==> src/rtl/mtc2sl_pkg.sv <==
// Shared l0mdt constants and types for the MTC2SL collector.
// The valid flag is the word's MSB.
package mtc2sl_pkg;
    localparam int MTC2SL_LEN = 193;
    localparam int VALID_BIT  = MTC2SL_LEN - 1;
    localparam int N_CH       = 3;
    localparam int CH_W       = 2;

    typedef logic [MTC2SL_LEN-1:0] mtc2sl_t;
    typedef logic [CH_W-1:0]       ch_idx_t;
    typedef enum logic {ST_EMPTY, ST_HOLD} out_state_t;
endpackage

==> src/rtl/mtc2sl_chan_fifo.sv <==
// Per-channel synchronous FIFO with a saturating drop counter.
// Head data is read combinationally from the array.
module mtc2sl_chan_fifo #(
    parameter int WIDTH     = 193,
    parameter int DEPTH     = 4,
    parameter int CNT_WIDTH = 16
) (
    input  logic                 clk,
    input  logic                 srst,
    input  logic                 wr_en,
    input  logic [WIDTH-1:0]     wr_data,
    input  logic                 rd_en,
    output logic [WIDTH-1:0]     head,
    output logic                 empty,
    output logic                 full,
    output logic [CNT_WIDTH-1:0] drop_cnt
);
    localparam int AW = $clog2(DEPTH);
    localparam int CW = $clog2(DEPTH + 1);

    logic [WIDTH-1:0]     mem [DEPTH];
    logic [AW-1:0]        wr_ptr_reg;
    logic [AW-1:0]        rd_ptr_reg;
    logic [CW-1:0]        count_reg;
    logic [CNT_WIDTH-1:0] drop_reg;
    logic                 wr_ok;
    logic                 rd_ok;

    // Fullness uses pre-edge occupancy, so a write to a full FIFO drops even if it pops.
    assign full  = (count_reg == CW'(DEPTH));
    assign empty = (count_reg == '0);
    assign wr_ok = wr_en && !full;
    assign rd_ok = rd_en && !empty;
    assign head  = mem[rd_ptr_reg];
    assign drop_cnt = drop_reg;

    always_ff @(posedge clk) begin
        if (wr_ok) begin
            mem[wr_ptr_reg] <= wr_data;
        end
    end

    always_ff @(posedge clk) begin
        if (srst) begin
            wr_ptr_reg <= '0;
            rd_ptr_reg <= '0;
            count_reg  <= '0;
            drop_reg   <= '0;
        end else begin
            if (wr_ok) begin
                wr_ptr_reg <= wr_ptr_reg + AW'(1);
            end
            if (rd_ok) begin
                rd_ptr_reg <= rd_ptr_reg + AW'(1);
            end
            case ({wr_ok, rd_ok})
                2'b10:   count_reg <= count_reg + CW'(1);
                2'b01:   count_reg <= count_reg - CW'(1);
                default: count_reg <= count_reg;
            endcase
            if (wr_en && full && (drop_reg != '1)) begin
                drop_reg <= drop_reg + CNT_WIDTH'(1);
            end
        end
    end
endmodule

==> src/rtl/mtc2sl_collector.sv <==
// Collects three MTC2SL candidate buses into per-channel FIFOs and
// round-robin serializes them onto a single valid/ready stream.
module mtc2sl_collector
    import mtc2sl_pkg::*;
#(
    parameter int FIFO_DEPTH = 4,
    parameter int CNT_WIDTH  = 16
) (
    input  logic                      clock,
    input  logic                      rst,
    input  logic [MTC2SL_LEN-1:0]     mtc0,
    input  logic [MTC2SL_LEN-1:0]     mtc1,
    input  logic [MTC2SL_LEN-1:0]     mtc2,
    output logic [MTC2SL_LEN-1:0]     out_data,
    output logic [CH_W-1:0]           out_ch,
    output logic                      out_valid,
    input  logic                      out_ready,
    output logic [N_CH-1:0]           fifo_full,
    output logic [N_CH*CNT_WIDTH-1:0] drop_cnt
);
    mtc2sl_t    mtc_in [N_CH];
    mtc2sl_t    head [N_CH];
    logic [N_CH-1:0] empty;
    logic [N_CH-1:0] rd_en;

    out_state_t state_reg;
    ch_idx_t    last_grant_reg;
    mtc2sl_t    out_data_reg;
    ch_idx_t    out_ch_reg;
    logic       out_valid_reg;

    logic       pop_ok;
    logic       grant_any;
    ch_idx_t    grant_sel;
    int         idx;

    assign mtc_in[0] = mtc0;
    assign mtc_in[1] = mtc1;
    assign mtc_in[2] = mtc2;

    assign pop_ok = (state_reg == ST_EMPTY) || out_ready;

    generate
        for (genvar gi = 0; gi < N_CH; gi++) begin : g_ch
            assign rd_en[gi] = pop_ok && grant_any && (grant_sel == ch_idx_t'(gi));

            mtc2sl_chan_fifo #(
                .WIDTH     (MTC2SL_LEN),
                .DEPTH     (FIFO_DEPTH),
                .CNT_WIDTH (CNT_WIDTH)
            ) u_fifo (
                .clk      (clock),
                .srst     (rst),
                .wr_en    (mtc_in[gi][VALID_BIT]),
                .wr_data  (mtc_in[gi]),
                .rd_en    (rd_en[gi]),
                .head     (head[gi]),
                .empty    (empty[gi]),
                .full     (fifo_full[gi]),
                .drop_cnt (drop_cnt[gi*CNT_WIDTH +: CNT_WIDTH])
            );
        end
    endgenerate

    // Scan downward so the closest channel after last_grant wins.
    always_comb begin
        grant_sel = '0;
        grant_any = 1'b0;
        idx       = 0;
        for (int k = N_CH; k >= 1; k--) begin
            idx = (int'(last_grant_reg) + k) % N_CH;
            if (!empty[idx]) begin
                grant_sel = ch_idx_t'(idx);
                grant_any = 1'b1;
            end
        end
    end

    always_ff @(posedge clock) begin
        if (rst) begin
            state_reg      <= ST_EMPTY;
            out_valid_reg  <= 1'b0;
            out_data_reg   <= '0;
            out_ch_reg     <= '0;
            last_grant_reg <= ch_idx_t'(N_CH - 1);
        end else if (pop_ok) begin
            if (grant_any) begin
                state_reg      <= ST_HOLD;
                out_valid_reg  <= 1'b1;
                out_data_reg   <= head[grant_sel];
                out_ch_reg     <= grant_sel;
                last_grant_reg <= grant_sel;
            end else begin
                state_reg     <= ST_EMPTY;
                out_valid_reg <= 1'b0;
            end
        end
    end

    assign out_data  = out_data_reg;
    assign out_ch    = out_ch_reg;
    assign out_valid = out_valid_reg;
endmodule

==> config.mk <==
export PLATFORM = asap7
export DESIGN_NAME = mtc2sl_collector
export DESIGN_NICKNAME = d
export VERILOG_FILES = /design/src/rtl/mtc2sl_pkg.sv /design/src/rtl/mtc2sl_chan_fifo.sv /design/src/rtl/mtc2sl_collector.sv
export SDC_FILE = /design/constraint.sdc
export NUM_CORES = 2
export LEC_CHECK = 0
export ABC_CLOCK_PERIOD_IN_PS = 730
export CAP_MARGIN = 40
export CORE_MARGIN = 1
export CORE_UTILIZATION = 42
export CORNER = WC
export CTS_BUF_LIST = BUFx16f_ASAP7_75t_R
export DETAILED_ROUTE_END_ITERATION = 8
export DONT_BUFFER_PORTS = 1
export GPL_ROUTABILITY_DRIVEN = 0
export PLACE_DENSITY = 0.7
export SYNTH_ARGS = -nofsm -noshare
export SYNTH_HDL_FRONTEND = slang
export SYNTH_HIERARCHICAL = 1
export SYNTH_MINIMUM_KEEP_SIZE = 0
export SYNTH_SLANG_ARGS = --single-unit
==> constraint.sdc <==
# times in ps, capacitances in fF
create_clock -name clock -period 730 [get_ports clock]
set_input_delay 73 -clock clock [delete_from_list [all_inputs] [get_ports clock]]
set_output_delay 73 -clock clock [all_outputs]
set_load 2 [all_outputs]
==> impl_results.md <==
* IO buf count at 0
* Status: finished clean
* Commonest register cell after synthesis: DFFHQNx1
* Final Setup Violations at 0
* CP startpoint: g_ch[1].u_fifo/count_reg[0]$_SDFFE_PP0P_
* Max-cap violations at 0
* Clock tree sinks at 2588
* Synthesized net count at 14400
* Area growth from synthesis to layout at 15.8%
* Max-slew violations at 0
* Startpoint Class: flop
* Critical-path maximum fanout at 9
* Die area at 0.00434 mm2
* Post-synth ARST share at 0%
* First-pass GRT wire length at 68.9 mm
* CTS Buffer Depth at 4
* CTS tree: done
* Io pins at 829
* Clock Skews at 24.3 ps
* Worst setup EP type: flop
* Drt initial violations at 3103
* Logic gate share of total power at 36.0%
* Die Wd at 65.9 um
* Tot GR Track Use at 12.9%
* Routed M2 length at 18.2 mm
* Hold_sp: mtc2[68]
* Cell Area, Synth at 0.00171 mm2
* Most frequent cells in the layout: AO21x1 (3668), BUFx2 (3587), DFFHQNx1 (2582), NOR2x1 (2333), INVx1 (1459)
* Max reg flops at 2316
* ANT nets after route at 0
* Power share of the clock group at 18.2%
* Antenna diodes at 0
* Reg power frac at 45.8%
* CTS Root Cell: BUFx16f
* Routed vias at 132000
* Unique masters post-synth at 40
* RR Startpoint: g_ch[1].u_fifo/count_reg[0]$_SDFFE_PP0P_
* Dpl hpwl at 34.1 mm
* Die H at 65.9 um
* Peak supply drop at 3.64 mV
* Setup_tns at 0 ps
* H-tree levels at 4
* M3 wire length at 21.0 mm
* Share of cells above drive strength 1 at 32.6%
* Non-Filler Instances at 17500
* Initial DRT Pass Iterations at 6
* CTS clk-pin slew, worst paths at 24 ps
* Leakage power at 23900 nW
* RSZ-0062 raised after global routing: no
* Num rows at 236
* Worst slew pin tran at 304 ps
* DRC at 0
* Crit path cell chain: AND3x1 > INVx1 > AO21x1 > AOI211x1 > INVx1 > AND3x1 > BUFx2 > OR3x1 > AOI21x1 > BUFx2
* CP Data Required Time at 864 ps
* Pwr per Cell Area at 6840 mW/mm2
* Drt via density at 7.52
* Synth Register Bits at 2588
* Critical path class: reg -> reg
* Number of global-route vias before repair at 111000
* Tmin final at 698 ps
* Total wire length at 49.3 mm
* Final nets at 17300
* Sw Share at 31.3%
* Hold Vio Cnt, Final at 0
* Crit path buf inv count at 4
* Routed length per placed instance at 2.81 um
* CP max-delay cell: DFFHQNx1
* Critical Path AT at 833 ps
* Power, Total at 0.0136 W
* Mapped Cells at 13800
* Max-slew headroom at 5.04%
* GR Overflow Total at 0
* M4 WL post-DR at 7.92 mm
* Register area share after synthesis at 44.0%
* Switching power at 0.00425 W
* Largest net degree at the start of global routing at 83
* Fmax at 1430 MHz
* Placeable Area at 0.00407 mm2
* CP peak stage delay at 115 ps
* Initial Util at 42.2%
* CTS buffer count at 155
* Period utilization at 95.7%
* Worst-Skew Late Latency at 166 ps
* Worst min path class: in -> reg
* Warnings, synthesis at 35
* Cells after DPL at 13800
* Family with the most delay on the worst path: buffers and inverters
* Pint at 0.00932 W
* Commonest non-fill, non-tap cell in the layout: AO21x1
* Synthesized area per cell at 0.124 um2
through the flow:
stage	hold WS, ps	instance area, um2	setup slack, ps	util (%)
after floorplan	64.3	1710	111	-
after global placement	74.3	1680	73.6	41.2
after detailed placement	74.3	1680	70.0	41.2
after CTS	-105	1940	41.9	47.8
after global routing	-2.21	1990	14.5	48.8
final	12.2	1990	31.5	48.8
cells in the mapped netlist (all sizes together) (21+ instances only):
library cell | number | area share (%)
XNOR2 | 26 | 0.24
AO21 | 3786 | 19
AND2 | 606 | 3.1
DFFHQN | 2588 | 44
OA211 | 590 | 4.0
AO32 | 102 | 0.69
BUF | 1089 | 5.8
OR3 | 39 | 0.20
INV | 1435 | 3.7
AO22 | 186 | 1.5
NOR2 | 2334 | 12
OAI21 | 21 | 0.14
AND3 | 340 | 1.7
NAND2 | 591 | 3.0
OR2 | 21 | 0.11
layout make-up:
class	count	area [um2]
Sequential cell	2588	755
Fill cell	19900	2080
Inverter	1435	63.0
Multi-Input combinational cell	8712	798
Timing Repair Buffer	3797	287
Clock inverter	100	9.33
Clock buffer	165	52.9
Tap cell	710	20.7
kinds of logic after synthesis:
logic type | Yosys count | share of synthesized area (%)
flops | 2588 | 44.0
buf+inv | 2524 | 9.44
fa+ha+maj | 1 | 0.00765
xor+xnor | 27 | 0.253
simple gates | 3966 | 20.3
compound gates | 4718 | 26.0
layer usage:
metal | GRT usage (%) | up-vias | share of wire, %
M2 | 31.7 | 70600 | 37
M3 | 23.0 | 8928 | 43
M7 | 0 | - | 0.012
M6 | 0.113 | 10 | 0.15
M4 | 5.17 | 1156 | 16
M5 | 3.53 | 50 | 4.1
M1 | - | 50900 | -
timing repair:
action / 4_1_cts / 5_1_grt
setup buffers: 0 / 0
hold endpoints to repair: 2391 / 502
hold buffers: 2822 / 583
final timing paths:
| check | end | slack [ps] | depth (start not counted) |
|---|---|---|---|
| worst max register to register | g_ch[2].u_fifo/count_reg[1]$_SDFFE_PP0P_ | 32 | 10 |
| worst min-delay path | g_ch[2].u_fifo/mem[3][68]$_DFFE_PP_ | 12 | 4 |
| worst max-delay path | g_ch[2].u_fifo/count_reg[1]$_SDFFE_PP0P_ | 32 | 10 |
| worst min register to register | g_ch[0].u_fifo/drop_cnt[0]$_SDFFE_PP0P_ | 83 | 1 |
power by group through the flow:
stage / registers (W) / clock network [W] / logic, W
after global placement: 0.00631 / 0 / 0.00406
after floorplan: 0.00625 / 0 / 0.00346
after CTS: 0.00622 / 0.00248 / 0.00472
final: 0.00622 / 0.00248 / 0.00489
after global routing: 0.00629 / 0.00258 / 0.00515
after detailed placement: 0.00632 / 0 / 0.00407
worst register-to-register path: stages (launching register included):
cell	delay, ps
DFFHQNx1	115
AND3x1	97
INVx1	52
AO21x1	50
AOI211x1	92
INVx1	81
AND3x1	48
BUFx2	34
OR3x1	47
AOI21x1	19
BUFx2	34
Note: power is estimated with default switching activity, not from simulation.
